### src/rtl/shift_tx.sv
// Serial transmitter: frames a WIDTH-bit word as start(0), data MSB first, stop(1),
// holding each bit for DIV clock cycles; ready/load handshake, one-cycle done pulse.
module shift_tx #(
  parameter int unsigned WIDTH = 8,
  parameter int unsigned DIV   = 4
) (
  input  logic             clk,
  input  logic             r,
  input  logic [WIDTH-1:0] d,
  input  logic             load,
  output logic             ready,
  output logic             q,
  output logic             busy,
  output logic             done
);

  localparam int unsigned CW = (DIV > 1) ? $clog2(DIV) : 1;
  localparam int unsigned BW = (WIDTH > 1) ? $clog2(WIDTH) : 1;
  localparam logic [CW-1:0] DIV_LAST = CW'(DIV - 1);
  localparam logic [BW-1:0] BIT_TOP  = BW'(WIDTH - 1);

  typedef enum logic [1:0] {
    IDLE,
    START,
    DATA,
    STOP
  } state_t;

  state_t           state_q, state_d;
  logic [CW-1:0]    div_q, div_d;
  logic [BW-1:0]    bit_q, bit_d;
  logic [WIDTH-1:0] shift_q, shift_d;
  logic             done_q, done_d;
  logic             tick;

  // tick marks the last cycle of the current bit period
  assign tick = (div_q == DIV_LAST);

  always_ff @(posedge clk or negedge r) begin
    if (!r) begin
      state_q <= IDLE;
      div_q   <= '0;
      bit_q   <= '0;
      shift_q <= '0;
      done_q  <= 1'b0;
    end else begin
      state_q <= state_d;
      div_q   <= div_d;
      bit_q   <= bit_d;
      shift_q <= shift_d;
      done_q  <= done_d;
    end
  end

  always_comb begin
    state_d = state_q;
    div_d   = div_q;
    bit_d   = bit_q;
    shift_d = shift_q;
    done_d  = 1'b0;
    unique case (state_q)
      IDLE: begin
        div_d = '0;
        if (load) begin
          state_d = START;
          shift_d = d;
          bit_d   = BIT_TOP;
        end
      end
      START: begin
        if (tick) begin
          state_d = DATA;
          div_d   = '0;
        end else begin
          div_d = div_q + CW'(1);
        end
      end
      DATA: begin
        if (tick) begin
          div_d   = '0;
          shift_d = shift_q << 1;
          if (bit_q == '0) begin
            state_d = STOP;
          end else begin
            bit_d = bit_q - BW'(1);
          end
        end else begin
          div_d = div_q + CW'(1);
        end
      end
      STOP: begin
        if (tick) begin
          state_d = IDLE;
          div_d   = '0;
          done_d  = 1'b1;
        end else begin
          div_d = div_q + CW'(1);
        end
      end
      default: state_d = IDLE;
    endcase
  end

  always_comb begin
    q = 1'b1;
    unique case (state_q)
      START:   q = 1'b0;
      DATA:    q = shift_q[WIDTH-1];
      default: q = 1'b1;
    endcase
  end

  assign ready = (state_q == IDLE);
  assign busy  = (state_q != IDLE);
  assign done  = done_q;

endmodule

### config.mk
export PLATFORM = ihp-sg13g2
export DESIGN_NAME = shift_tx
export DESIGN_NICKNAME = d
export VERILOG_FILES = /design/src/rtl/shift_tx.sv
export SDC_FILE = /design/constraint.sdc
export NUM_CORES = 1
export LEC_CHECK = 0
export ABC_AREA = 1
export BUFFER_PORTS_ARGS = -buffer_cell sg13g2_buf_2
export CORE_AREA = 18 18 81 84
export CTS_BUF_LIST = sg13g2_buf_8
export DETAILED_ROUTE_END_ITERATION = 12
export DIE_AREA = 0 0 99 102
export SYNTH_ARGS = -nofsm -noshare
export SYNTH_HDL_FRONTEND = slang
export SYNTH_SLANG_ARGS = --single-unit
### constraint.sdc
create_clock -name clk -period 0.8 [get_ports clk]
set_input_delay 0.04 -clock clk [delete_from_list [all_inputs] [get_ports clk]]
set_output_delay 0.04 -clock clk [all_outputs]
set_load 0.02 [all_outputs]
* Yosys cells after proc, flatten, opt, wreduce, memory -nomap -nowiden *
Index checks and enable logic that the tools add are counted.

word-level totals
  register bits after elaboration = 16
  latch bits = 0
  RAM bits = 0
  memory bits (read-only) = 0
  bits of input ports = 11
  output and inout bits = 4
  logic and storage cells = 43
  memories = 0

cells by class
  add/sub/neg operators = 2
  multiply operators = 0
  divide/modulo/power cells = 0
  order comparisons = 0
  equal/unequal tests = 10
  shift-type cells = 0
  mux-type cells = 18
  bitwise operators = 0
  reduce and logical (&&, ||, !) cells = 8

operators by type and width
  kind                                                                    count
  8-bit 2-to-1 mux                                                        2
  8-bit one-hot mux with 2 select lines                                   1
  2-bit 2-to-1 mux                                                        6
  2-bit != test (second input constant)                                   6
  3-bit 2-to-1 mux                                                        3
  2-bit one-hot mux with 4 select lines                                   1
  2-bit equality test (second input constant)                             3
  3-bit one-hot mux with 2 select lines                                   1
  5-bit AND reduction                                                     1
  2-bit one-hot mux with 2 select lines                                   1
  4-bit AND reduction                                                     1
  2-bit nonzero test                                                      2
  3-bit logical NOT                                                       1
  3-bit AND reduction                                                     1
  3-bit OR reduction                                                      1
  3-bit by 1-bit subtractor with 3-bit output (second input constant)     1
  2-bit by 1-bit adder with 2-bit output (second input constant)          1
  2-bit by 1-bit equality test with 1-bit output (second input constant)  1
  2-bit logical NOT                                                       1
  1-bit 2-to-1 mux                                                        2
  1-bit one-hot mux with 2 select lines                                   1

* Logic depth before layout (Yosys ltp) *
Gate-level depths: netlist (run 1).

  depth in word-level cells = 4
  mapped depth = 7
  mapped depth without buffers = 7

* Worst setup path before layout (run 1) *
Ideal clock, no wire load.

  path type = register -> register
  start point = reg state_q[1]
  end point = reg shift_q[4]
  setup time = 0.121 ns
  arrival time = 0.746 ns
  data required time = 0.679 ns
  slack = -0.067 ns
  cell stages (with the launch flop) = 7
  path buffers = 1
  clock period less this slack = 0.867 ns
  path through = dfrbpq_1 -> nor2_2 -> nand2_2 -> nand2_2 -> buf_8 -> nor2_2 -> a21oi_2

between the ends
  word-level cells in the longest chain between the ends = 3
  elaborated cells on any way between the ends = 7
  classes of those cells = 3 x eq/ne; 1 x mux; 3 x reduce/logical

RTL lines
  element                                                               line  text
  start, declared                                                       29    state_t state_q, state_d;
  start signal, assigned                                                47    state_q <= state_d;
  2-bit logical NOT *                                                   -
  named net ready                                                       11    output logic ready,
  2-bit != test (no source line) or 2-bit nonzero test (tied branches)  -
  3-bit AND reduction (no source line)                                  -
  end signal, assigned                                                  50    shift_q <= shift_d;
  end, declared                                                         32    logic [WIDTH-1:0] shift_q, shift_d;

Mark *: on every way through the listed nets, which the timed path passes. The rest lies on a longest branch.
A chain may end at the register's enable or synchronous reset.

* Worst setup path in the final report (run 1) *
  start point = reg state_q[1]
  end point = reg shift_q[1]

between the ends
  word-level cells in the longest chain between the ends = 3
  elaborated cells on any way between the ends = 7
  classes of those cells = 3 x eq/ne; 1 x mux; 3 x reduce/logical

RTL lines
  element                                                               line  text
  2-bit equality test or 2-bit logical NOT (tied branches)              61    unique case (state_q)
  2-bit != test (no source line) or 2-bit nonzero test (tied branches)  -
  3-bit AND reduction (no source line)                                  -

Parallel ways exist; a longest one is shown, timed or not.

==> results of run 1 <==
## final cells by class
class / instances / area [µm²] / share of cell area, %
Inverter: 9 / 58.06 / 3.056
Sequential cell: 16 / 787.5 / 41.45
Clock inverter: 2 / 10.89 / 0.5731
Timing Repair Buffer: 36 / 326.6 / 17.19
Multi-Input combinational cell: 65 / 598.8 / 31.52
Clock buffer: 5 / 117.9 / 6.208
## per-stage QoR
step | hold slack [ns] | instances | instance area (µm²) | total power, µW | setup TNS, ns
after floorplan | 0.1370 | 92 | 1452 | 2382 | -0.1889
after global placement | 0.2148 | 121 | 1704 | 2742 | 0
after detailed placement | 0.2163 | 121 | 1704 | 2786 | -0.04489
after CTS | 0.07313 | 129 | 1843 | 3503 | -0.03107
after global routing | 0.07334 | 133 | 1900 | 3793 | -0.5948
final | 0.07587 | 133 | 1900 | 3563 | -0.01604
## critical path: stages, from the launching register on
cell and delay (ns):
dfrbpq_2 0.21, inv_4 0.03, nor2_2 0.08, nand2_2 0.06, nand2_2 0.09, buf_2 0.11
nor2_2 0.03, a21oi_1 0.06
## placed cells by master, fill, tap and decap left out, drive strengths merged
| master | netlist | final |
|---|---|---|
| a21oi | 8 | 8 |
| inv | 9 | 11 |
| nor2 | 15 | 15 |
| buf | 2 | 41 |
| nor3 | 4 | 4 |
| nand2 | 17 | 17 |
| xor2 | 1 | 1 |
| o21ai | 11 | 11 |
| nand2b | 6 | 6 |
| nand3 | 3 | 3 |
| dfrbpq | 16 | 16 |
## layer usage
metal | track usage [%] | wire, µm | vias to the layer above
Metal2 | 10.53 | 1463 | 286
Metal3 | 5.425 | 935 | 8
Metal5 | 0 | 0 | -
Metal4 | 0 | 40 | 0
Metal1 | - | - | 396
## path summary, 6_finish.rpt
| check | startpoint | end | slack, ns |
|---|---|---|---|
| worst max-delay path | state_q[1]$_DFFE_PN0P_ | shift_q[1]$_DFFE_PN0P_ | -0.008 |
| worst min-delay path | r | shift_q[0]$_DFFE_PN0P_ | 0.08 |
| worst max register to register | state_q[1]$_DFFE_PN0P_ | shift_q[1]$_DFFE_PN0P_ | -0.008 |
| worst min register to register | bit_q[2]$_DFFE_PN0P_ | bit_q[2]$_DFFE_PN0P_ | 0.29 |
| max in group asynchronous | r | shift_q[5]$_DFFE_PN0P_ | 0.46 |
| min in group clk | d[0] | shift_q[0]$_DFFE_PN0P_ | 0.09 |
## where the power goes
group          switching [µW]  internal (µW)  total [µW]
combinational             624            517        1140
sequential                152           1570        1720
clock                     232            467         699
## cells by family after synthesis
| kind of cell | after synthesis |
|---|---|
| compound gates | 19 |
| xor+xnor | 1 |
| buf+inv | 11 |
| flops | 16 |
| simple gates | 45 |
## state kept, by name (all words and copies together), names as in the netlist
name and cells:
bit_q 3, div_q 2, done 1, shift_q 8, state_q 2
## repair_timing
item / in CTS / in global routing
setup buffers: 1 / 4
pin swaps: 3 / 2
hold buffers: 0 / 0
hold endpoints to repair: 0 / 0
gates cloned: 0 / 0
endpoints found under the setup margin: 6 / 13
resized for setup: 1 / 10
==> key figures, run 1 <==
Critical path
  – CP max FO: 7
  – Critical Path End Type: flip-flop
  – WS Path Type: reg -> reg
  – WP data arrival: 0.82 ns
  – Worst Path Required: 0.81 ns
  – Worst R2R Path Depth: 7
  – Setup crit start kind: flip-flop

Die
  – Die X: 99 µm
  – I/O pins: 15
  – Initial Utilization: 36.11%
  – Rows: 17
  – Die ar.: 10100 µm²
  – Tapcells: 0
  – Core area: 4010 µm²
  – Die extent in y: 102 µm

STA
  – Max Fclk: 1238 MHz
  – Post-route clock period utilization: 100.9%
  – Max Clock Skew: 0.002256 ns
  – Final min period: 0.8076 ns
  – Max-fanout violation count: 0
  – Final Hold Fails: 0
  – Final Setup Violations: 3
  – RSZ-0062 raised after global routing: true
  – Max_slew headroom: 91.79%
  – Setup ws final: -0.007578 ns
  – Worst-Margin Slew: 0.2058 ns
  – Max-slew violation count: 0

Global routing
  – First-pass GRT wire length: 4219 µm
  – Via count of the first global-routing pass: 712
  – Antenna violations before repair: 0
  – Largest net degree at the start of global routing: 9
  – Gr usage total: 3.859%
  – Congestion Overflow GR: 0

Logic synthesis
  – Largest family of logic cells by synthesized area: simple AND/OR/NAND/NOR gates
  – Mean Syn Cell Area: 15.74 µm²
  – Register area share after synthesis: 54.14%
  – Mux contribution to synthesized area: 0%
  – Synthesized area: 1448 µm²
  – Synth cell types: 16
  – Most frequent cells after synthesis: dfrbpq_1, nand2_1, nor2_1, o21ai_1, inv_1
  – Synthesized instance count: 92
  – Count leader, synth: dfrbpq_1
  – XOR/XNOR Fraction of Synth Area: 1.003%
  – Compound-gate portion of the synthesized area: 12.66%
  – YS warnings: 1
  – Area leader, netlist: dfrbpq_1
  – Main synth FF type: dfrbpq_1
  – Syn_nets: 103
  – Post-synth top area share: 54.14%
  – Simple-gate share of the synthesized area: 26.19%
  – Synthesis-stage register bit count: 16
  – Synth top area cells: dfrbpq_1, o21ai_1, nand2_1, nor2_1, a21oi_1

Drt
  – Wire per inst: 18.34 µm
  – DR pass1 iterations: 4
  – Initial DRC Count: 35
  – Wirelength, routed: 2439 µm
  – Via density: 5.188
  – DRC violation count after routing: 0
  – Antenna viol nets, final: 0
  – Via Count: 690

Layout
  – Area Overhead vs Synth: 31.20%
  – Fin nets: 144
  – Ant. Diodes: 0
  – FILL cells: 250
  – Fraction of layout cells with a size suffix above 1: 36.09%
  – Final core occ: 47.38%

Run
  – Max-cap viol count: 0

Pwr
  – Pwr dens: 1876 nW/µm²
  – Pleak: 0.1425 µW
  – VDD IR-drop max: 10.49 mV

Clocking
  – Clk buf depth: 2
  – TritonCTS buffer count: 5
  – TritonCTS clock tree: built
  – CTS root buffer: buf_8
  – CTS Sinks: 16
  – Worst-Skew Late Latency: 0.14 ns
  – CTS clk-pin slew, worst paths: 0.02 ns
  – H-tree Lvls: 2

Status
  – Outcome: complete, but fails checks
  – Violated checks: negative setup slack

Placement
  – Detailed placement HPWL: 1882 µm
  – IO buf count: 14
  – Placer Congestion: 0.4588
  – Pre-CTS WS: -0.01824 ns

Min path
  – HP Class: in -> async
No activity file was read; power rests on OpenSTA's default activity.
==> run 2: changes to the inputs <==
==> constraint.sdc (replaced) <==
create_clock -name clk -period 0.8 [get_ports clk]
set_input_delay 0.08 -clock clk [delete_from_list [all_inputs] [get_ports clk]]
set_output_delay 0.08 -clock clk [all_outputs]
set_load 0.02 [all_outputs]
==> key figures, run 2 (synthesis gave the netlist of run 1 again) <==
Global routing
  – Antenna violations before repair: 0 (unchanged)
  – Gr usage total: 3.953% (+0.094 points)
  – Congestion Overflow GR: 0 (unchanged)
  – Largest net degree at the start of global routing: 9 (unchanged)
  – First-pass GRT wire length: 4269 µm (+1.2%)
  – Via count of the first global-routing pass: 729 (+2.4%)

STA
  – Max-fanout violation count: 0 (unchanged)
  – Worst-Margin Slew: 0.2042 ns (-0.001630 ns)
  – Hold Slack: 0.1155 ns (+0.03965 ns)
  – Setup TNS: -0.1271 ns (-0.1110 ns)
  – Final Setup Violations: 10 (+7)
  – Final min period: 0.8179 ns (+0.01030 ns)
  – Max-slew violation count: 0 (unchanged)
  – Max Clock Skew: 0.002030 ns (-0.0002258 ns)
  – Max_slew headroom: 91.86% (about the same)
  – Final Hold Fails: 0 (unchanged)
  – RSZ-0062 raised after global routing: true
  – Max Fclk: 1223 MHz (-1.3%)
  – Setup ws final: -0.01788 ns (-0.01030 ns)
  – Post-route clock period utilization: 102.2% (+1.3 points)

Pwr
  – VDD IR-drop max: 12.64 mV (+20%)
  – Pwr dens: 1879 nW/µm² (+0.15%)
  – Pleak: 0.1398 µW (-1.9%)

Drt
  – DR WL Metal3: 948 µm (+1.4%)
  – Via Count: 684 (-0.87%)
  – Wirelength, routed: 2482 µm (+1.8%)
  – Via density: 5.104 (-1.6%)
  – Routed wl Metal4: 21 µm (-48%)
  – Initial DRC Count: 16 (-54%)
  – Antenna viol nets, final: 0 (unchanged)
  – DR pass1 iterations: 4 (unchanged)
  – DRC violation count after routing: 0 (unchanged)
  – Wire length on Metal2: 1512 µm (+3.3%)
  – Wire per inst: 18.52 µm (+1.0%)

Layout
  – Fraction of layout cells with a size suffix above 1: 44.78% (+8.7 points)
  – Multi-input gate area: 638.7 µm² (+6.7%)
  – FILL cells: 246 (-1.6%)
  – Number of flip-flops in the largest register: 8 (unchanged)
  – Commonest non-fill, non-tap cell in the layout: buf_2
  – Ant. Diodes: 0 (unchanged)
  – Non-filler cells, final: 134 (+0.75%)
  – Area Overhead vs Synth: 35.84%
  – FF+latch area: 787.5 µm² (unchanged)
  – Most frequent cells in the layout: buf_2, dfrbpq_1, buf_1, o21ai_1, nor2_2
  – Top reg by flops: shift_q
  – Final core occ: 49.05% (+1.7 points)
  – Fin nets: 145 (+0.69%)
  – Biggest regs: shift_q (8), bit_q (3)

Die
  – I/O pins: 15 (unchanged)
  – Die ar.: 10100 µm² (unchanged)
  – Tapcells: 0 (unchanged)
  – Initial Utilization: 36.11% (unchanged)
  – Die extent in y: 102 µm (unchanged)
  – Core area: 4010 µm² (unchanged)
  – Die X: 99 µm (unchanged)
  – Rows: 17 (unchanged)

Critical path
  – CP bufs+invs: 2 (unchanged)
  – Setup crit start kind: flip-flop
  – WP data arrival: 0.83 ns (about the same)
  – WS Path Type: reg -> reg
  – Critical Path End Type: flip-flop
  – CP cell instances: inv_4 > nor2_2 > nand2_2 > nand2_2 > buf_8 > nor2_2 > a21oi_1
  – CP max stage delay: 0.21 ns (about the same)
  – Worst Path Required: 0.82 ns (about the same)
  – Slowest CP cell: dfrbpq_2
  – Largest delay share family, worst path: simple AND/OR/NAND/NOR gates
  – CP max FO: 8 (+1)

Placement
  – Pre-CTS WS: -0.01824 ns (unchanged)
  – IO buf count: 14 (unchanged)
  – Placer Congestion: 0.4588 (unchanged)
  – Detailed placement HPWL: 1882 µm (unchanged)
  – Total placed cells including tap cells: 121 (unchanged)

Clocking
  – TritonCTS buffer count: 5 (unchanged)
  – Clk buf depth: 2 (unchanged)
  – CTS Hold Buffers Added: 0 (unchanged)
  – H-tree Lvls: 2 (unchanged)
  – CTS clk-pin slew, worst paths: 0.02 ns (about the same)
  – CTS Sinks: 16 (unchanged)
  – Worst-Skew Late Latency: 0.14 ns (about the same)
  – CTS root buffer: buf_8
  – TritonCTS clock tree: built

Run
  – Max-cap viol count: 0 (unchanged)

Min path
  – HP Class: in -> async

Status
  – Violated checks: negative setup slack
  – Outcome: complete, but fails checks
run 2: cell count changes in the layout (fill, tap and decap cells not counted):
| cell | delta |
|---|---|
| nor2_2 | +3 |
| nand2_2 | +2 |
| buf_2 | +2 |
| nand2_1 | -2 |
| a21oi_2 | +4 |
| buf_1 | -2 |
| a21oi_1 | -4 |
| nor2_1 | -3 |
| buf_8 | +1 |
run 2: routing by layer:
metal,track usage (%),part of all wire [%],up-vias
Metal4,0,0.85,0
Metal1,-,-,396
Metal2,10.81,61,282
Metal3,5.537,38,6
Metal5,0,0,-
run 2: area by class of cell:
| cell class | count | area share, % |
|---|---|---|
| Clock buffer | 5 | 5.996 |
| Sequential cell | 16 | 40.04 |
| Multi-Input combinational cell | 65 | 32.47 |
| Clock inverter | 2 | 0.5535 |
| Inverter | 9 | 2.952 |
| Timing Repair Buffer | 37 | 17.99 |
run 2: what timing repair did:
action	CTS	global route
pin swaps	3	5
setup endpoints to repair	6	15
setup buffers	4	3
gates resized for setup	2	22
run 2: worst register-to-register path: stages (launching register included):
cell	delay, ns
dfrbpq_2	0.21
inv_4	0.03
nor2_2	0.08
nand2_2	0.07
nand2_2	0.10
buf_8	0.12
nor2_2	0.03
a21oi_1	0.05
run 2: worst paths after layout:
check / slack, ns / to / depth (start not counted) / from
min reg2reg: 0.30 / bit_q[2]$_DFFE_PN0P_ / 2 / bit_q[2]$_DFFE_PN0P_
max in group asynchronous: 0.42 / shift_q[2]$_DFFE_PN0P_ / 2 / r
max: -0.02 / shift_q[5]$_DFFE_PN0P_ / 7 / state_q[1]$_DFFE_PN0P_
max reg2reg: -0.02 / shift_q[5]$_DFFE_PN0P_ / 7 / state_q[1]$_DFFE_PN0P_
min: 0.12 / shift_q[0]$_DFFE_PN0P_ / 1 / r
min in group clk: 0.13 / shift_q[0]$_DFFE_PN0P_ / 3 / d[0]
run 2: report_power, final:
part	total [µW]	switching, µW	internal (µW)
clock network	696	230	466
logic	1260	672	589
registers	1740	166	1570
run 2: stage by stage:
step | area (µm²) | total power, µW
final | 1967 | 3695
after global routing | 1967 | 3932
after CTS | 1867 | 3535
after detailed placement | 1704 | 2786
after global placement | 1704 | 2742
after floorplan | 1452 | 2382
==> run 3: changes to the inputs <==
Settings changed: BUFFER_PORTS_ARGS -buffer_cell sg13g2_buf_2 to unset, DONT_BUFFER_PORTS set to 1.
==> key figures, run 3 (synthesis gave the netlist of run 1 again) <==
STA
  – Max_slew headroom: 94.80% (+2.9 points)
  – RSZ-0062 raised after global routing: true
  – Max-fanout violation count: 0 (unchanged)
  – Max Clock Skew: 0.001779 ns (-0.0002516 ns)
  – Final Hold Fails: 0 (unchanged)
  – Final Setup Violations: 5 (-5)
  – Max Fclk: 1225 MHz (+0.21%)
  – Max-slew violation count: 0 (unchanged)
  – Worst-Margin Slew: 0.1304 ns (-0.07382 ns)
  – Post-route clock period utilization: 102.0% (-0.22 points)
  – Setup ws final: -0.01613 ns (+0.001744 ns)
  – Final min period: 0.8161 ns (-0.001744 ns)

Layout
  – Fin nets: 133 (-8.3%)
  – Area Overhead vs Synth: 27.32%
  – Commonest non-fill, non-tap cell in the layout: dfrbpq_1
  – Fraction of layout cells with a size suffix above 1: 32.79% (-12 points)
  – Number of flip-flops in the largest register: 8 (unchanged)
  – Final core occ: 45.97% (-3.1 points)
  – Ant. Diodes: 0 (unchanged)
  – FILL cells: 252 (+2.4%)
  – Biggest regs: shift_q (8), bit_q (3)
  – Most frequent cells in the layout: dfrbpq_1, buf_1, nand2_1, o21ai_1, buf_8
  – Top reg by flops: shift_q

Min path
  – HP Class: in -> async

Global routing
  – Congestion Overflow GR: 0 (unchanged)
  – Largest net degree at the start of global routing: 17 (+8)
  – First-pass GRT wire length: 3873 µm (-9.3%)
  – Antenna violations before repair: 0 (unchanged)
  – Via count of the first global-routing pass: 675 (-7.4%)
  – Gr usage total: 3.723% (-0.23 points)

Drt
  – Via Count: 653 (-4.5%)
  – Antenna viol nets, final: 0 (unchanged)
  – Via density: 5.352 (+4.9%)
  – Routed wl Metal4: 31 µm (+48%)
  – DRC violation count after routing: 0 (unchanged)
  – Wirelength, routed: 2359 µm (-5.0%)
  – Wire length on Metal2: 1422 µm (-6.0%)
  – Initial DRC Count: 43 (+27)
  – Wire per inst: 19.34 µm (+4.4%)
  – DR WL Metal3: 905 µm (-4.5%)
  – DR pass1 iterations: 4 (unchanged)

Clocking
  – H-tree Lvls: 2 (unchanged)
  – Worst-Skew Late Latency: 0.14 ns (about the same)
  – TritonCTS clock tree: built
  – CTS Hold Buffers Added: 0 (unchanged)
  – CTS clk-pin slew, worst paths: 0.02 ns (about the same)
  – CTS Sinks: 16 (unchanged)
  – TritonCTS buffer count: 5 (unchanged)
  – Clk buf depth: 2 (unchanged)
  – CTS root buffer: buf_8

Critical path
  – Worst Path Required: 0.82 ns (about the same)
  – WS Path Type: reg -> reg
  – CP max FO: 5 (-3)
  – Slowest CP cell: dfrbpq_2
  – CP bufs+invs: 3 (+1)
  – Worst R2R Path Depth: 8 (+1)
  – WP data arrival: 0.83 ns (about the same)
  – Setup crit start kind: flip-flop
  – Critical Path End Type: flip-flop
  – Largest delay share family, worst path: simple AND/OR/NAND/NOR gates
  – CP max stage delay: 0.21 ns (about the same)
  – CP cell instances: inv_2 > nand2_2 > buf_2 > buf_2 > nor2_1 > nand2_1 > nand3_1 > nand2_1
  – Crit. path cell count: 8 (+1)

Pwr
  – VDD IR-drop max: 10.08 mV (-20%)
  – Total power: 3623 µW (-1.9%)
  – Pleak: 0.1462 µW (+4.6%)
  – Pwr dens: 1966 nW/µm² (+4.6%)

Die
  – Die ar.: 10100 µm² (unchanged)
  – Rows: 17 (unchanged)
  – I/O pins: 15 (unchanged)
  – Core area: 4010 µm² (unchanged)
  – Die X: 99 µm (unchanged)
  – Initial Utilization: 36.11% (unchanged)
  – Tapcells: 0 (unchanged)
  – Die extent in y: 102 µm (unchanged)

Status
  – Outcome: complete, but fails checks
  – Violated checks: negative setup slack

Placement
  – Detailed placement HPWL: 1768 µm (-6.0%)
  – IO buf count: 0 (-14)
  – Placer Congestion: 0.4582 (-0.13%)

Run
  – Max-cap viol count: 0 (unchanged)
-- run 3: layout make-up --
class / instances / area [µm²] / area share [%]
Sequential cell: 16 / 787.5 / 42.72
Inverter: 9 / 59.88 / 3.248
Clock buffer: 5 / 117.9 / 6.398
Multi-Input combinational cell: 65 / 606.0 / 32.87
Clock inverter: 2 / 10.89 / 0.5906
Timing Repair Buffer: 25 / 261.3 / 14.17
-- run 3: timing repair --
item / in CTS / in global routing
endpoints found under the setup margin: 7 / 14
resized for setup: 7 / 13
setup buffers: 5 / 3
pin swaps: 3 / 6
-- run 3: power breakdown --
group / switching [µW] / internal [µW] / total [µW]
sequential: 169 / 1570 / 1740
clock: 220 / 466 / 687
combinational: 622 / 573 / 1190
-- run 3: path summary, 6_finish.rpt --
| kind | from | endpoint | slack [ns] |
|---|---|---|---|
| setup / recovery | state_q[0]$_DFFE_PN0P_ | bit_q[1]$_DFFE_PN0P_ | -0.02 |
| hold reg to reg | bit_q[2]$_DFFE_PN0P_ | bit_q[2]$_DFFE_PN0P_ | 0.29 |
| setup reg to reg | state_q[0]$_DFFE_PN0P_ | bit_q[1]$_DFFE_PN0P_ | -0.02 |
| min in group clk | d[0] | shift_q[0]$_DFFE_PN0P_ | 0.05 |
| max in group asynchronous | r | state_q[1]$_DFFE_PN0P_ | 0.74 |
| hold / removal | r | shift_q[1]$_DFFE_PN0P_ | 0.04 |
-- run 3: per-layer routing --
metal	track usage, %	share of wire [%]
Metal2	10.01	60
Metal3	5.351	38
Metal4	0	1.3
Metal5	0	0
-- run 3: through the flow --
stage / cells / hold WS (ns) / setup TNS (ns) / worst slack, ns / instance area (µm²)
CTS: 119 / 0.04021 / -0.06406 / -0.01623 / 1769
finish: 122 / 0.03947 / -0.04502 / -0.01613 / 1843
floorplan: 92 / 0.1770 / -0.1889 / -0.03912 / 1452
global placement: 107 / 0.1860 / 0 / 0.01044 / 1557
detailed placement: 107 / 0.1856 / -0.06048 / -0.02648 / 1557
global route: 122 / 0.03355 / -0.6377 / -0.09165 / 1843
